## config.mk

```make
export PLATFORM = ihp-sg13g2
export DESIGN_NAME = alu_arbiter
export DESIGN_NICKNAME = d
export VERILOG_FILES = /design/src/rtl/alu_arbiter.sv
export SDC_FILE = /design/constraint.sdc
export NUM_CORES = 1
export LEC_CHECK = 0
export ABC_AREA = 1
export BUFFER_PORTS_ARGS = -buffer_cell sg13g2_buf_2
export CORE_MARGIN = 20
export CORE_UTILIZATION = 46
export CTS_BUF_LIST = sg13g2_buf_4
export DETAILED_ROUTE_END_ITERATION = 8
export PLACE_DENSITY = 0.89
export RECOVER_POWER = 50
export SLEW_MARGIN = 30
export SYNTH_ARGS = -nofsm -noshare
export SYNTH_HDL_FRONTEND = slang
export SYNTH_SLANG_ARGS = --single-unit
```

## constraint.sdc

```tcl
create_clock -name clk -period 0.99 [get_ports clk]
set_input_delay 0.099 -clock clk [delete_from_list [all_inputs] [get_ports clk]]
set_output_delay 0.099 -clock clk [all_outputs]
set_load 0.02 [all_outputs]
```

## src/rtl/alu_arbiter.sv

```systemverilog
// Two-requester round-robin front end for a multi-cycle ALU: arbitrates one
// command at a time, drives the ALU, and returns the result with timeout/illegal-op status.
module alu_arbiter #(
  parameter int unsigned MAX_WAIT = 15,
  parameter logic [4:0]  OP_MAX   = 5'b00100
) (
  input  logic        clk,
  input  logic        rst,
  input  logic        req0_valid,
  output logic        req0_ready,
  input  logic [3:0]  req0_dtype,
  input  logic [4:0]  req0_op,
  input  logic [15:0] req0_src1,
  input  logic [15:0] req0_src2,
  input  logic        req1_valid,
  output logic        req1_ready,
  input  logic [3:0]  req1_dtype,
  input  logic [4:0]  req1_op,
  input  logic [15:0] req1_src1,
  input  logic [15:0] req1_src2,
  output logic [3:0]  alu_dtype,
  output logic [4:0]  alu_operator,
  output logic [15:0] alu_src1,
  output logic [15:0] alu_src2,
  output logic        alu_start,
  input  logic [31:0] alu_calc_res,
  input  logic        alu_done,
  output logic        rsp_valid,
  input  logic        rsp_ready,
  output logic        rsp_id,
  output logic [31:0] rsp_data,
  output logic [1:0]  rsp_err
);

  // state | meaning
  // IDLE  | waiting for a request; grants one and captures its command
  // EXEC  | command issued to ALU, waiting for alu_done or timeout
  // RESP  | response held on rsp_* until the consumer accepts it
  typedef enum logic [1:0] {S_IDLE, S_EXEC, S_RESP} state_t;

  localparam logic [1:0] ERR_OK  = 2'b00;
  localparam logic [1:0] ERR_OP  = 2'b01;
  localparam logic [1:0] ERR_TMO = 2'b10;
  localparam logic [7:0] WAIT_LAST = 8'(MAX_WAIT - 1);

  state_t      state_q, state_d;
  logic [7:0]  wait_cnt_q, wait_cnt_d;
  logic        last_grant_q, last_grant_d;
  logic [3:0]  dtype_q, dtype_d;
  logic [4:0]  op_q, op_d;
  logic [15:0] src1_q, src1_d;
  logic [15:0] src2_q, src2_d;
  logic        id_q, id_d;
  logic [31:0] data_q, data_d;
  logic [1:0]  err_q, err_d;

  logic        gnt_any;
  logic        gnt_id;
  logic [3:0]  sel_dtype;
  logic [4:0]  sel_op;
  logic [15:0] sel_src1;
  logic [15:0] sel_src2;

  // On a tie the requester that lost last time wins; a lone requester always wins.
  always_comb begin
    gnt_any   = req0_valid || req1_valid;
    gnt_id    = (req0_valid && req1_valid) ? ~last_grant_q : req1_valid;
    sel_dtype = gnt_id ? req1_dtype : req0_dtype;
    sel_op    = gnt_id ? req1_op    : req0_op;
    sel_src1  = gnt_id ? req1_src1  : req0_src1;
    sel_src2  = gnt_id ? req1_src2  : req0_src2;
  end

  always_comb begin
    state_d      = state_q;
    wait_cnt_d   = wait_cnt_q;
    last_grant_d = last_grant_q;
    dtype_d      = dtype_q;
    op_d         = op_q;
    src1_d       = src1_q;
    src2_d       = src2_q;
    id_d         = id_q;
    data_d       = data_q;
    err_d        = err_q;
    req0_ready   = 1'b0;
    req1_ready   = 1'b0;
    case (state_q)
      S_IDLE: begin
        if (gnt_any) begin
          req0_ready   = !rst && !gnt_id;
          req1_ready   = !rst && gnt_id;
          last_grant_d = gnt_id;
          id_d         = gnt_id;
          dtype_d      = sel_dtype;
          op_d         = sel_op;
          src1_d       = sel_src1;
          src2_d       = sel_src2;
          wait_cnt_d   = 8'd0;
          if (sel_op > OP_MAX) begin
            data_d  = 32'd0;
            err_d   = ERR_OP;
            state_d = S_RESP;
          end else begin
            state_d = S_EXEC;
          end
        end
      end
      S_EXEC: begin
        // alu_done takes priority over a timeout landing in the same cycle
        if (alu_done) begin
          data_d  = alu_calc_res;
          err_d   = ERR_OK;
          state_d = S_RESP;
        end else if (wait_cnt_q == WAIT_LAST) begin
          data_d  = 32'd0;
          err_d   = ERR_TMO;
          state_d = S_RESP;
        end else begin
          wait_cnt_d = wait_cnt_q + 8'd1;
        end
      end
      S_RESP: begin
        if (rsp_ready) state_d = S_IDLE;
      end
      default: state_d = S_IDLE;
    endcase
  end

  always_ff @(posedge clk) begin
    if (rst) begin
      state_q      <= S_IDLE;
      wait_cnt_q   <= 8'd0;
      last_grant_q <= 1'b1;
      dtype_q      <= 4'd0;
      op_q         <= 5'd0;
      src1_q       <= 16'd0;
      src2_q       <= 16'd0;
      id_q         <= 1'b0;
      data_q       <= 32'd0;
      err_q        <= ERR_OK;
    end else begin
      state_q      <= state_d;
      wait_cnt_q   <= wait_cnt_d;
      last_grant_q <= last_grant_d;
      dtype_q      <= dtype_d;
      op_q         <= op_d;
      src1_q       <= src1_d;
      src2_q       <= src2_d;
      id_q         <= id_d;
      data_q       <= data_d;
      err_q        <= err_d;
    end
  end

  assign alu_start    = (state_q == S_EXEC);
  assign rsp_valid    = (state_q == S_RESP);
  assign alu_dtype    = dtype_q;
  assign alu_operator = op_q;
  assign alu_src1     = src1_q;
  assign alu_src2     = src2_q;
  assign rsp_id       = id_q;
  assign rsp_data     = data_q;
  assign rsp_err      = err_q;

endmodule

```

## ihp-sg13g2_excerpts/config.mk

```make
# From ihp-sg13g2/config.mk (excerpt)
# A value set with ?= is a default, which the design's own settings replace.
export DONT_USE_CELLS += \
sg13g2_lgcp_1 \
sg13g2_sighold \
sg13g2_slgcp_1 \
sg13g2_dfrbp_2
export CORE_MARGIN ?= 17.5
export PLACE_DENSITY ?= 0.65
export MIN_ROUTING_LAYER    ?= Metal2
export MAX_ROUTING_LAYER    ?= Metal5
```

## ihp-sg13g2_excerpts/tech.lef

```lef
# From ihp-sg13g2/lef/sg13g2_tech.lef (excerpt)
LAYER Metal2
  TYPE ROUTING ;
  DIRECTION VERTICAL ;
  PITCH 0.48 ;
  WIDTH 0.20 ;
END Metal2
LAYER Metal3
  TYPE ROUTING ;
  DIRECTION HORIZONTAL ;
  PITCH 0.42 ;
  WIDTH 0.20 ;
END Metal3
LAYER Metal4
  TYPE ROUTING ;
  DIRECTION VERTICAL ;
  PITCH 0.48 ;
  WIDTH 0.20 ;
END Metal4
LAYER Metal5
  TYPE ROUTING ;
  DIRECTION HORIZONTAL ;
  PITCH 0.42 ;
  WIDTH 0.20 ;
END Metal5
# From ihp-sg13g2/lef/sg13g2_stdcell.lef (excerpt)
SITE CoreSite
  CLASS CORE ;
  SIZE 0.48 BY 3.78 ;
END CoreSite
```

## ihp-sg13g2_excerpts/setRC.tcl

```tcl
# From ihp-sg13g2/setRC.tcl (excerpt)
# Resistance in kohm and capacitance in pF, per um of wire. Final timing uses extracted values instead.
set_layer_rc -layer Metal2 -resistance 2.53519E-03 -capacitance 1.69121E-04
set_layer_rc -layer Metal3 -resistance 1.54329E-03 -capacitance 1.82832E-04
set_layer_rc -layer Metal4 -resistance 6.31424E-04 -capacitance 1.66454E-04
set_layer_rc -layer Metal5 -resistance 6.84051E-04 -capacitance 8.57431E-05
set_wire_rc -signal -resistance 2.07259E-03 -capacitance 1.73072E-04
set_wire_rc -clock -resistance 2.48603E-03 -capacitance 1.44812E-04
```

## ihp-sg13g2_excerpts/cells.lib

```liberty
/* Excerpt of the cell library that the flow read, with its values unchanged. It holds, for a
   selection of cell families, the type with the most instances after synthesis of the first run. It
   also covers part of the worst setup path after synthesis of the first run. Some of that path's
   arcs have their delay table, with only the index points near the path's slews and loads. The
   other tables are samples, cut to their first index points. Everything else is left out. */
/* ihp-sg13g2/lib/sg13g2_stdcell_typ_1p20V_25C.lib */
library (sg13g2_stdcell_typ_1p20V_25C) {
  delay_model : table_lookup;
  capacitive_load_unit (1,pf);
  leakage_power_unit : "1pW";
  time_unit : "1ns";
  voltage_unit : "1V";
  nom_temperature : 25;
  nom_voltage : 1.2;
  operating_conditions (sg13g2_stdcell_typ_1p20V_25C) {
    process : 1;
    temperature : 25;
    voltage : 1.2;
  }
  lu_table_template (TIMING_DELAY_7x7ds1) {
    variable_1 : input_net_transition;
    variable_2 : total_output_net_capacitance;
  }
  power_lut_template (passive_POWER_7x1ds1) {
    variable_1 : input_transition_time;
  }
  cell (sg13g2_buf_8) {
    area : 23.5872;
    pin (X) {
      direction : "output";
      function : "A";
      timing () {
        related_pin : "A";
        timing_sense : positive_unate;
        timing_type : combinational;
        cell_fall (TIMING_DELAY_7x7ds1) {
          index_1 ("0.0186, 0.0966, 0.174");
          index_2 ("0.001, 0.1872, 0.312");
          values ( \
            "0.0630408, 0.128584, 0.164302", \
            "0.100198, 0.166951, 0.202729", \
            "0.124937, 0.193854, 0.229647" \
          );
        }
      }
    }
    pin (A) {
      direction : "input";
      capacitance : 0.00856578;
    }
  }
  cell (sg13g2_dfrbpq_1) {
    area : 48.9888;
    cell_leakage_power : 510.516;
    pin (Q) {
      direction : "output";
      function : "IQ";
    }
    pin (CLK) {
      direction : "input";
      capacitance : 0.00276968;
      internal_power () {
        rise_power (passive_POWER_7x1ds1) {
          index_1 ("0.0186, 0.0966, 0.174");
          values ( \
            "0.0110468, 0.0106605, 0.0106869" \
          );
        }
      }
    }
    pin (D) {
      direction : "input";
      capacitance : 0.00141962;
    }
    pin (RESET_B) {
      direction : "input";
      capacitance : 0.00508666;
    }
    ff (IQ,IQN) {
      clear : "RESET_B'";
      clocked_on : "CLK";
      next_state : "D";
    }
  }
  cell (sg13g2_inv_1) {
    area : 5.4432;
    cell_leakage_power : 63.0032;
    pin (Y) {
      direction : "output";
      function : "!(A)";
    }
    pin (A) {
      direction : "input";
      capacitance : 0.00286745;
    }
  }
  cell (sg13g2_inv_2) {
    area : 7.2576;
    pin (Y) {
      direction : "output";
      function : "!(A)";
      timing () {
        related_pin : "A";
        timing_sense : negative_unate;
        timing_type : combinational;
        cell_fall (TIMING_DELAY_7x7ds1) {
          index_1 ("0.0186, 0.0966");
          index_2 ("0.001, 0.0468");
          values ( \
            "0.0173028, 0.0716669", \
            "0.0342181, 0.117249" \
          );
        }
      }
    }
    pin (A) {
      direction : "input";
      capacitance : 0.00567488;
    }
  }
  cell (sg13g2_nand2_1) {
    area : 7.2576;
    cell_leakage_power : 81.2456;
    pin (Y) {
      direction : "output";
      function : "!(A*B)";
      timing () {
        related_pin : "A";
        timing_sense : negative_unate;
        timing_type : combinational;
        cell_fall (TIMING_DELAY_7x7ds1) {
          index_1 ("0.0186, 0.0966, 0.174, 0.3294");
          index_2 ("0.001, 0.0234, 0.039");
          values ( \
            "0.0301493, 0.124142, 0.187883", \
            "0.0529312, 0.165599, 0.230177", \
            "0.0657727, 0.201198, 0.27019", \
            "0.083334, 0.257155, 0.338092" \
          );
        }
      }
    }
    pin (A) {
      direction : "input";
      capacitance : 0.00288593;
    }
    pin (B) {
      direction : "input";
      capacitance : 0.00297812;
    }
  }
  cell (sg13g2_nor2_2) {
    area : 10.8864;
    cell_leakage_power : 165.861;
    pin (Y) {
      direction : "output";
      function : "!(A+B)";
      timing () {
        related_pin : "B";
        timing_sense : negative_unate;
        timing_type : combinational;
        cell_rise (TIMING_DELAY_7x7ds1) {
          index_1 ("0.0186, 0.0966, 0.174");
          index_2 ("0.001, 0.0234, 0.039");
          values ( \
            "0.0310609, 0.0993172, 0.144975", \
            "0.0515849, 0.133242, 0.179925", \
            "0.062146, 0.161613, 0.212425" \
          );
        }
      }
    }
    pin (A) {
      direction : "input";
      capacitance : 0.00580332;
    }
    pin (B) {
      direction : "input";
      capacitance : 0.00560432;
    }
  }
}
```

Word level (Yosys, flattened, before mapping)
Cells that the tools add are included.
{ "op_classes": {"shifts": 0, "n_eq_ne": 9, "div": 0, "n_bitwise": 1, "n_addsub": 1, "multipliers": 0, "n_reduce_logical": 12, "n_lt_le_gt_ge": 1, "mux": 28} }
{ "op_table": {"columns": ["operator", "count"], "rows": [
  ["$mux W32", 4],
  ["$pmux W32 S2", 1],
  ["$mux W16", 2],
  ["$mux W8", 3],
  ["$mux W2", 8],
  ["$pmux W8 S2", 1],
  ["$add A8 B1 Y8 const B", 1],
  ["$eq A8 B4 Y1 const B", 1],
  ["$ne A2 B2 Y1 const B", 4],
  ["$reduce_and A4 Y1", 2],
  ["$pmux W2 S3", 1],
  ["$gt A5 B3 Y1 const B", 1],
  ["$mux W1", 5],
  ["$mux W5", 1],
  ["$mux W4", 1],
  ["$pmux W2 S2", 1],
  ["$logic_and A1 B1 Y1", 3],
  ["$ne A3 B1 Y1 const B", 1],
  ["$reduce_and A3 Y1", 1],
  ["$eq A2 B1 Y1 const B", 1],
  ["$eq A2 B2 Y1 const B", 1],
  ["$logic_not A1 Y1", 2],
  ["$logic_not A2 Y1", 1],
  ["$ne A2 B1 Y1 const B", 1],
  ["4 further kinds", 4]
]} }
{ "word_totals": {"memories": 0, "rom_bits": 0, "ram_bits": 0, "latch_bits": 0, "input_bits": 120, "register_bits": 87} }

Longest topological paths before layout
Gate-level depths: netlist of the first run.
{ "depth": {"word_depth": 7, "mapped_depth": 14} }

Worst setup path after synthesis of the first run
No wires, ideal clock.
{ "synth_path": {"path_kind": "register to register", "startpoint": "reg state_q[0]", "endpoint": "reg data_q[0] (netlist: rsp_data[0])", "arrival_ps": 1015, "n_path_buf": 2, "setup_time_ps": 118, "period_less_slack_ps": 1133, "slack_ps": -143, "path_stages_with_launch": 12, "path_cell_list": "dfrbpq_1 -> inv_2 -> nor2_2 -> nand2_1 -> nor2_2 -> nor3_2 -> buf_4 -> nand2_2 -> inv_4 -> buf_8 -> nor2_2 -> nor2_2"} }
{ "synth_via": {"elab_chain_len": 3} }
{ "synth_lines": {"columns": ["element", "line", "rtl"], "rows": [
  ["start: declaration", "46", "state_t state_q, state_d;"],
  ["start signal: assignment", "142", "state_q <= state_d;"],
  ["$eq A2 B1 Y1 (*)", null, null],
  ["net alu_start", "25", "output logic alu_start,"],
  ["$ne A3 B1 Y1 (no source line) / $reduce_bool A2 Y1 (equally long branches)", null, null],
  ["$reduce_and A4 Y1 (no source line)", null, null],
  ["end signal: assignment", "150", "data_q <= data_d;"],
  ["end: declaration", "54", "logic [31:0] data_q, data_d;"]
]} }
Mark *: on every way through the listed nets, which the timed path passes. The rest lies on a longest branch.
A chain may end at the register's enable or synchronous reset.

Worst setup path after layout of the first run
{ "layout_path": {"startpoint": "reg last_grant_q", "endpoint": "reg data_q[26] (netlist: rsp_data[26])"} }
{ "layout_via": {"elab_chain_len": 6} }
{ "layout_lines": {"columns": ["element", "line", "rtl"], "rows": [
  ["start: declaration", "48", "logic last_grant_q, last_grant_d;"],
  ["start signal: assignment", "144", "last_grant_q <= last_grant_d;"],
  ["$not A1 Y1", "67", "gnt_id = (req0_valid && req1_valid) ? ~last_grant_q : req1_valid;"],
  ["$mux W1", "67", null],
  ["$mux W5", "69", "sel_op = gnt_id ? req1_op : req0_op;"],
  ["$gt A5 B3 Y1", "99", "if (sel_op > OP_MAX) begin"],
  ["$ne A2 B2 Y1 (no source line)", null, null],
  ["$reduce_and A4 Y1 (no source line)", null, null]
]} }
Every way passes these cells.

Cells and area after synthesis of the first run, for the excerpt's cell types
{ "synth_cells_by_type": {"columns": ["cell", "count", "total_area_um2"], "rows": [
  ["nand2_1", 104, 754.8],
  ["dfrbpq_1", 87, 4262.0],
  ["inv_1", 48, 261.3],
  ["nor2_2", 47, 511.7],
  ["buf_8", 7, 165.1],
  ["inv_2", 1, 7.3],
  ["types not in the excerpt (20)", 227, 2145.1],
  ["total", 521, 8107.2]
]} }

Cell delays on the worst setup path before layout of the first run
No wires, ideal clock.
{ "synth_launch": {"path_kind": "register to register", "launch_clk_at_ns": 0.0000} }
{ "synth_path_arcs": {"columns": ["cell", "pins", "edges", "input_slew_ns", "load_pF", "cell_delay_ns"], "rows": [
  ["dfrbpq_1", "CLK->Q", "rise->rise", 0.0000, 0.0176, 0.1957],
  ["inv_2", "A->Y", "rise->fall", 0.0810, 0.0112, 0.0481],
  ["nor2_2", "B->Y", "fall->rise", 0.0338, 0.0291, 0.1227],
  ["nand2_1", "A->Y", "rise->fall", 0.1385, 0.0116, 0.1188],
  ["nor2_2", "A->Y", "fall->rise", 0.0950, 0.0152, 0.1092],
  ["nor3_2", "C->Y", "rise->fall", 0.0852, 0.0036, 0.0444],
  ["buf_4", "A->X", "fall->fall", 0.0405, 0.0248, 0.0895],
  ["nand2_2", "B->Y", "fall->rise", 0.0344, 0.0260, 0.0674],
  ["inv_4", "A->Y", "rise->fall", 0.0678, 0.0254, 0.0458],
  ["buf_8", "A->X", "fall->fall", 0.0335, 0.0546, 0.0891],
  ["nor2_2", "B->Y", "fall->rise", 0.0362, 0.0058, 0.0508],
  ["nor2_2", "A->Y", "rise->fall", 0.0481, 0.0014, 0.0338]
]} }
{ "synth_path_end": {"arrival_ns": 1.0154, "required_ns": 0.8725, "slack_ns": -0.1430} }

==> flow_metrics.tcl, run 1 <==
set metrics [dict create \
    run_status "finished, violations left" \
    violations "max-fanout violations, negative setup slack" \
    power_density_nw_per_um2 761 \
    area_delta_synth_final_pct 65.9 \
    tapcell.inserted 0 \
    avgViaCountPerCell 5.69 \
    ys_seq_elements 87 \
    endpoint_of_the_worst_slack_reg_to_reg_timing_path "rsp_data[26]" \
    start_util_pct 47.6 \
    grt_antenna_before_repair 0 \
    setup_slack_ps -406 \
    final_nets 1098 \
    worst_setup_path_endpoint "rsp_data[26]" \
    critical_path_required_ps 1160 \
    cp_max_fo 5 \
    cell_by_cell_listing_of_the_critical_path "nand2_2 > nand2_2 > buf_2 > buf_1 > nand2b_1 > nand2_2 > nand2_2 > nand2_2 > nand2_2 > nand2_2 > inv_4 > buf_8 > nor2_2 > nor2_2" \
    detail_route.drc_violations 0 \
    crit_type "reg -> reg" \
    detail_route.first_pass.iterations 4 \
    timing.max_cap.violations 0 \
    critical_path_cell_count 14 \
    final-instance-count-excl-fill 991 \
    slowest_delay_ps 200 \
    place_hpwl_um 17100 \
    critical_path.startpoint "last_grant_q" \
    arrival_ps 1570 \
    synthesis.area_um2 8110 \
    grt_first_pass_wirelength_um 39300 \
    gr_usage_total_pct 12.1 \
    cts_max_path_buffers 2 \
    metal4WireLength_um 3740 \
    clk_root_buffer_cell "buf_4" \
    critical-path-top-cell-by-count "nand2_2" \
    rsz0062_at_grt "yes" \
    reg2reg_slack_ps -410 \
    total_power_mw 10.2 \
    fill_cell_instance_count_of_the_final_layout 628 \
    power.ir.vdd_worst_mv 16.9 \
    place_worst_setup_slack_ps -187 \
    clk_pin_slew_worst_paths_ps 60 \
    wl_metal2_um 14600 \
    layout-drive-gt1-share_pct 37.3 \
    end_kind "register" \
    wl_metal3_um 11600 \
    port_buffers 199 \
    detail-route-antenna-nets 0 \
    dp_cells 880 \
    timing.final.crit_share_pct 141 \
    post_synth_num_cell_types 26 \
    globalRoute.totalOverflow 0 \
    route.final.wire_length_um 30100 \
    power_spent_charging_and_discharging_nets_mw 2.70 \
    number_of_global_route_vias_before_repair 5417 \
    tritoncts_clock_tree "built" \
    fp-row-count 34 \
    final_design_area_no_fill_um2 13500 \
    power_leakage_nw 364 \
    tritoncts.num_buffers 17 \
    die_y_um 173 \
    grt_start_max_net_pins 17 \
    place.gp.congestion 0.624 \
    vias 5641 \
    power.clock.fraction_pct 15.8 \
    clock_sink_count 87 \
    worst_pin_slew_ps 204 \
    drv_fanout 1 \
    antenna_cells 0 \
    die-area_um2 29800 \
    num_io_pins 200 \
    crit_buf_inv 4 \
    clk-insertion-delay-late_ps 300 \
    combinationalPowerShare_pct 30.2 \
    fin_clk_skew_ps 15.4 \
    count_of_cells_along_the_worst_register_to_register_path 14 \
    holdCritPathClass "in -> reg" \
    drv_slew 0 \
    finalWorstPathRequiredPeriod_ps 1400 \
    post_synthesis_cells 521 \
    share_seq_of_total_power_pct 54.0 \
    cts_max_level 4 \
    critPathSlowestCell "dfrbpq_2" \
    final_setup_violation_count 89 \
    placed_cell_area_um2 11300 \
    critPathTopFamily "simple AND/OR/NAND/NOR gates" \
    synth.yosys.warnings 1 \
    synth.yosys.seq_area_share_pct 52.6 \
    layout.core_utilization_pct 79.0 \
    power.share.switching_pct 26.4 \
    syn-mean-instance-area_um2 15.6 \
    final_hold_viol_count 0 \
    core_um2 17000 \
    achievable-frequency_mhz 716 \
    dr.first_iter.drc_count 468 \
    internal_power_mw 7.54 \
    max_slew_margin_pct 91.8 \
    setup.worst_path.start_class "register" \
    die_extent_in_x_um 173 \
    routed_wire_length_per_instance_um 30.4 \
    rr_startpoint "last_grant_q" \
]
==> synthesized netlist by cell type <==
cell	number	area (µm²)
nor2b_1	10	90.7
inv_2	1	7.26
nor3_2	2	32.7
a21o_1	1	12.7
buf_4	1	14.5
nor2b_2	7	88.9
inv_4	3	32.7
nand2_2	15	163
a22oi_1	36	391
buf_1	11	79.8
o21ai_1	30	272
a21oi_1	23	209
nor2_1	25	181
nor2_2	47	512
inv_1	48	261
buf_2	12	109
dfrbpq_1	87	4260
nand2_1	104	755
and2_1	1	9.07
buf_8	7	165
and3_1	1	12.7
nor3_1	5	45.4
nand2b_1	3	27.2
nand3_1	39	354
nand3b_1	1	12.7
tiehi	1	7.26
==> state kept, by name (all words and copies together), names as in the netlist <==
name,flops
alu_src1,16
alu_src2,16
wait_cnt_q,8
alu_dtype,4
rsp_data,32
rsp_id,1
rsp_err,2
state_q,2
alu_operator,5
last_grant_q,1
==> worst register-to-register path, delay by kind of cell (launching register included) <==
kind          cells  stage delay, ps
simple gates     10             680
buf+inv           4             390
flops             1             200
==> cell usage in the layout (no fill, tap or decap), drive strengths merged <==
cell         netlist  final
a22oi             36     36
a21o               1      1
tiehi              1     87
nor2b             17     17
nand2b             3      3
a21oi             23     23
nand3b             1      1
dfrbpq            87     87
inv               52     67
nand2            119    119
and2               1      1
nor2              72     72
dlygate4sd3        0     50
nand3             39     39
o21ai             30     30
and3               1      1
buf               31    350
nor3               7      7
==> power by group through the flow <==
stage / combinational [mW] / clock [mW] / sequential, mW
CTS: 2.70 / 1.57 / 5.51
floorplan: 1.09 / 0 / 5.78
global placement: 2.24 / 0 / 5.56
finish: 3.10 / 1.61 / 5.53
global route: 3.28 / 1.75 / 5.55
detailed placement: 2.30 / 0 / 5.57
==> metal layers <==
metal   up-vias  global-route usage [%]  part of all wire (%)
Metal5        -                       0                  0.25
Metal1     2601                       -                     -
Metal3      463                    17.3                    39
Metal2     2554                    30.8                    49
Metal4       23                    2.22                    12
==> final cells by class <==
class / count / area (µm²) / share of cell area [%]
clock inverters: 15 / 81.6 / 0.607
tie cells: 87 / 631 / 4.69
inverters: 52 / 330 / 2.45
repair buffers: 383 / 4550 / 33.8
multi-input cells: 350 / 3350 / 24.9
flip-flops and latches: 87 / 4270 / 31.7
clock buffers: 17 / 247 / 1.83
==> what timing repair did <==
item,in CTS,in global routing
setup buffers,30,14
pin swaps,43,38
resized for setup,53,66
hold endpoints to repair,35,0
hold buffers,50,0
endpoints found under the setup margin,87,91
==> worst min-delay path by stage <==
| stage | startpoint | endpoint | depth (start not counted) | slack (ps) |
|---|---|---|---|---|
| CTS | req0_src1[3] | alu_src1[3] | 3 | 0.5 |
| finish | req0_src1[7] | alu_src1[7] | 3 | 30 |
| detailed placement | req0_src1[8] | alu_src1[8] | 3 | 280 |
| global route | req0_dtype[1] | alu_dtype[1] | 3 | -10 |
| floorplan | req1_src2[0] | alu_src2[0] | 2 | 210 |
| global placement | req0_src2[13] | alu_src2[13] | 3 | 280 |
==> logic make-up after synthesis <==
group | Yosys count | share of synthesized area, %
compound gates | 90 | 10.9
buf+inv | 83 | 8.26
simple gates | 260 | 28.2
flops | 87 | 52.6
other cells | 1 | 0.0895
==> stage by stage <==
stage / TNS, ps / hold slack, ps
CTS: -14390 / 0.505
finish: -28340 / 30.4
global placement: -9720 / 275
global route: -33810 / -10.9
detailed placement: -11360 / 275
floorplan: -3600 / 210
No activity file was read; power rests on OpenSTA's default activity.
==> run 2, diff against run 1 <==
==> constraint.sdc (replaced) <==
create_clock -name clk -period 0.99 [get_ports clk]
set_input_delay 0.297 -clock clk [delete_from_list [all_inputs] [get_ports clk]]
set_output_delay 0.297 -clock clk [all_outputs]
set_load 0.02 [all_outputs]
==> run 2 against run 1 <==
  * The run still ends with max-fanout violations, negative setup slack unresolved
  * Critical endpoint is now req1_ready
  * Total power is 1.9% lower
  * Core utilization is 2.7 points lower
  * First-iteration DRC count decreased by 48%
  * Non-clock buffer count is 42 lower
  * Sequential power is essentially flat
  * Design area down 3.4%
  * Setup slack gained 33 ps
  * Fmax is 2.4% higher
  * Die area did not move
  * Hold slack better by 150 ps
  * Clock power decreased by 5%
  * Flip-flop and latch count did not move
==> flow_metrics.tcl, run 2 (same netlist as run 1, synthesis figures left out) <==
set metrics [dict create \
    run_status "finished, violations left" \
    violations "max-fanout violations, negative setup slack" \
    clock_sink_count 87 \
    grt_start_max_net_pins 17 \
    holdCritPathClass "in -> reg" \
    cts_max_level 4 \
    port_buffers 199 \
    arrival_ps 1070 \
    tritoncts.num_buffers 17 \
    end_kind "output port" \
    wl_metal2_um 12300 \
    die_extent_in_x_um 173 \
    grt_antenna_before_repair 0 \
    num_io_pins 200 \
    rsz0062_at_grt "yes" \
    clk_pin_slew_worst_paths_ps 50 \
    power_density_nw_per_um2 772 \
    power_leakage_nw 374 \
    vias 4783 \
    worst_pin_slew_ps 196 \
    slowest_delay_ps 200 \
    final_setup_violation_count 91 \
    metal4WireLength_um 1020 \
    max_slew_margin_pct 92.2 \
    layout-drive-gt1-share_pct 41.3 \
    gr_usage_total_pct 10.3 \
    crit_type "reg -> out" \
    place_hpwl_um 17200 \
    clk-insertion-delay-late_ps 290 \
    critPathSlowestCell "dfrbpq_2" \
    die-area_um2 29800 \
    final_hold_viol_count 0 \
    final_nets 1056 \
    most_common_cell_after_layout_fill_and_taps_aside "buf_2" \
    finalWorstPathRequiredPeriod_ps 1360 \
    routed_wire_length_per_instance_um 24.8 \
    detail-route-antenna-nets 0 \
    number_of_global_route_vias_before_repair 4858 \
    drv_fanout 1 \
    setup.worst_path.start_class "register" \
    achievable-frequency_mhz 734 \
    place.gp.congestion 0.638 \
    avgViaCountPerCell 5.04 \
    dr.first_iter.drc_count 245 \
    timing.final.crit_share_pct 138 \
    reg2reg_slack_ps -370 \
    area_delta_synth_final_pct 60.4 \
    cell_by_cell_listing_of_the_critical_path "nor2_2 > inv_2 > buf_1 > nor2_2 > inv_2 > nor2_2 > buf_8" \
    clk_root_buffer_cell "buf_4" \
    critical-path-top-cell-by-count "nor2_2" \
    multi_input_combinational_cell_area_um2 3400 \
    timing.setup.tns_ps -25590 \
    core_um2 17000 \
    die_y_um 173 \
    detail_route.first_pass.iterations 5 \
    fp-row-count 34 \
    holdBufCountCts 0 \
    drv_slew 0 \
    start_util_pct 47.6 \
    layout_common_cells "181 x buf_2, 102 x buf_1, 87 x tiehi" \
    tapcell.inserted 0 \
    seq_area_um2 4270 \
    cts_max_path_buffers 2 \
    grt_first_pass_wirelength_um 33900 \
    final-instance-count-excl-fill 949 \
    crit_buf_inv 4 \
    power.ir.vdd_worst_mv 13.0 \
    antenna_cells 0 \
    wl_metal3_um 10200 \
    timing.max_cap.violations 0 \
    critical_path_required_ps 690 \
    critPathTopFamily "simple AND/OR/NAND/NOR gates" \
    globalRoute.totalOverflow 0 \
    fill_cell_instance_count_of_the_final_layout 715 \
    dp_cells 886 \
    detail_route.drc_violations 0 \
    route.final.wire_length_um 23500 \
    largest_reg_flops 32 \
    tritoncts_clock_tree "built" \
    setup_slack_ps -373 \
    fin_clk_skew_ps 6.46 \
    cp_max_fo 3 \
]
run 2: changes by cell type in the layout (fill, tap and decap cells not counted), sizes merged:
cell,before,now
dlygate4sd3,50,0
buf,350,358
run 2: report_power, final:
| part | total, mW | switching (mW) | internal, mW |
|---|---|---|---|
| Combinational | 3.00 | 1.48 | 1.52 |
| Clock | 1.53 | 0.856 | 0.674 |
| Sequential | 5.51 | 0.178 | 5.33 |
| Total | 10.0 | 2.51 | 7.53 |
run 2: repair_timing:
action                                  CTS  global route
endpoints found under the hold margin     0             0
pin swaps                                56            44
setup buffers                            28            17
resized for setup                        72            63
endpoints found under the setup margin   88            92
run 2: final timing paths:
kind         cells past startpoint    startpoint            to
min                              3  req1_src1[2]   alu_src1[2]
max                              7    state_q[1]    req1_ready
max reg2reg                     12  last_grant_q  rsp_data[14]
min reg2reg                      2   alu_src1[7]   alu_src1[7]
run 2: routing by layer:
metal	share of wire, %	up-vias	track usage (%)
Metal5	0	-	0
Metal4	4.3	0	0.278
Metal3	43	146	16.0
Metal2	52	2124	26.2
Metal1	-	2513	-
run 2: worst min-delay path: cells and delay by family:
kind	cells	cell delay (ps)
buffers and inverters	2	90
AOI/OAI and AO/OA	1	50
run 2: per-stage QoR:
stage	setup slack (ps)	area [µm²]	util (%)	power (mW)	hold WS, ps
detailed placement	-392	11500	67.3	7.90	295
floorplan	-210	8850	-	6.90	275
global route	-470	13000	76.4	10.5	142
finish	-373	13000	76.4	10.0	176
global placement	-345	11500	67.3	7.83	287
CTS	-359	12500	73.7	9.77	159
run 2: cell type report:
cell class / instances / area share (%)
flip-flops and latches: 87 / 32.8
repair buffers: 341 / 30.9
multi-input cells: 350 / 26.1
tie cells: 87 / 4.86
inverters: 52 / 2.73
clock buffers: 17 / 1.90
clock inverters: 15 / 0.628
==> run 3, diff against run 2 <==
clock period = 1.25 ns   (was 0.99 ns; I/O delays follow)
==> run 3 against run 2 <==
  * The run still ends with max-fanout violations, negative setup slack unresolved
  * Non-clock buffer count is 26 lower
  * Via count decreased by 3.3%
  * Cell count down 3.4%
  * Sequential power is 21% lower
  * Global-route usage decreased by 0.87 points
  * Critical path depth is 1 lower
  * First-iteration DRC count grew 16%
  * Design area is 6.6% lower
  * Routed wire length is 7.2% lower
  * Hold slack better by 85 ps
  * Register-to-register slack better by 300 ps
  * Clock-buffer cell count unchanged
  * Critical endpoint is now req0_ready
  * Highest routed layer unchanged
==> flow_metrics.tcl, run 3 (same netlist as run 1, synthesis figures left out) <==
set metrics [dict create \
    run_status "finished, violations left" \
    violations "max-fanout violations, negative setup slack" \
    place_hpwl_um 17500 \
    final_nets 1030 \
    finalWorstPathRequiredPeriod_ps 1370 \
    critPathSlowestCell "dfrbpq_2" \
    multi_input_combinational_cell_area_um2 3270 \
    cp_max_fo 3 \
    drv_fanout 1 \
    timing.max_cap.violations 0 \
    vias 4625 \
    grt_antenna_before_repair 0 \
    number_of_global_route_vias_before_repair 4594 \
    holdCritPathClass "in -> reg" \
    die_extent_in_x_um 173 \
    power_leakage_nw 399 \
    detail_route.first_pass.iterations 4 \
    detail-route-antenna-nets 0 \
    layout.core_utilization_pct 71.4 \
    cts_max_path_buffers 2 \
    cts_max_level 4 \
    worst_pin_slew_ps 225 \
    tapcell.inserted 0 \
    place_worst_setup_slack_ps -220 \
    power_density_nw_per_um2 630 \
    crit_buf_inv 2 \
    fin_worst_hold_slack_ps 261 \
    layout_common_cells "209 x buf_2, 87 x tiehi, 86 x nand2_1" \
    total_power_mw 7.65 \
    start_util_pct 47.6 \
    timing.final.crit_share_pct 109 \
    critical_path_required_ps 880 \
    max_slew_margin_pct 91.0 \
    grt_first_pass_wirelength_um 31100 \
    fin_clk_skew_ps 7.49 \
    clock_sink_count 87 \
    timing.setup.tns_ps -1430 \
    fill_cell_instance_count_of_the_final_layout 796 \
    slowest_delay_ps 190 \
    arrival_ps 990 \
    die-area_um2 29800 \
    seq_area_um2 4270 \
    area_delta_synth_final_pct 49.8 \
    rsz0062_at_grt "yes" \
    critPathTopFamily "simple AND/OR/NAND/NOR gates" \
    largest_reg_flops 32 \
    core_um2 17000 \
    fp-row-count 34 \
    num_io_pins 200 \
    power.ir.vdd_worst_mv 8.02 \
    cell_by_cell_listing_of_the_critical_path "nor2_2 > o21ai_1 > nor2_2 > nand2_2 > inv_2 > buf_8" \
    final_setup_violation_count 37 \
    placed_cell_area_um2 11100 \
    grt_start_max_net_pins 17 \
    avgViaCountPerCell 5.04 \
    place.gp.congestion 0.638 \
    final_design_area_no_fill_um2 12100 \
    achievable-frequency_mhz 732 \
    final_hold_viol_count 0 \
    holdBufCountCts 0 \
    setup.worst_path.start_class "register" \
    detail_route.drc_violations 0 \
    drv_slew 0 \
    globalRoute.totalOverflow 0 \
    route.final.wire_length_um 21800 \
    routed_wire_length_per_instance_um 23.8 \
    tritoncts.num_buffers 17 \
    critical-path-top-cell-by-count "nor2_2" \
    end_kind "output port" \
    layout-drive-gt1-share_pct 40.9 \
    setup_slack_ps -117 \
    crit_type "reg -> out" \
    tritoncts_clock_tree "built" \
    antenna_cells 0 \
    dr.first_iter.drc_count 283 \
    clk-insertion-delay-late_ps 290 \
    clk_root_buffer_cell "buf_4" \
    final-instance-count-excl-fill 917 \
    port_buffers 199 \
    die_y_um 173 \
    clk_pin_slew_worst_paths_ps 50 \
    gr_usage_total_pct 9.46 \
    most_common_cell_after_layout_fill_and_taps_aside "buf_2" \
    dp_cells 863 \
]
## run 3: cell types whose count changed in the layout (fill, tap and decap cells not counted), sizes merged
cell	change
buf	-26
inv	-6
## run 3: metal layers
layer	GRT usage (%)	wire [µm]
Metal2	23.4	11400
Metal3	15.2	9750
Metal4	0.154	700
Metal5	0	0
## run 3: layout make-up
class	instances	area share, %
Clock buffer	17	2.03
Clock inverter	9	0.403
Inverter	52	2.73
Multi-Input combinational cell	350	27.0
Sequential cell	87	35.1
Tie cell	87	5.20
Timing Repair Buffer	315	27.6
## run 3: worst min-delay path, delay by kind of cell
kind / cells / cell delay, ps
AOI/OAI and AO/OA: 1 / 50
buffers and inverters: 2 / 90
## run 3: repair_timing
action	in CTS	in global routing
resized for setup	23	50
setup buffers	18	16
pin swaps	10	24
setup endpoints to repair	6	62
## run 3: final timing paths
kind | slack [ps] | from | endpoint | cells after the start
min reg2reg | 300 | rsp_data[30] | rsp_data[30] | 2
min | 260 | req1_src2[12] | alu_src2[12] | 3
max | -120 | state_q[1] | req0_ready | 6
max reg2reg | -70 | last_grant_q | rsp_data[13] | 13
## run 3: report_power, final
part / internal, mW / total (mW) / switching, mW
Sequential: 4.23 / 4.37 / 0.140
Clock: 0.519 / 1.17 / 0.648
Combinational: 1.03 / 2.12 / 1.09
Total: 5.78 / 7.65 / 1.88
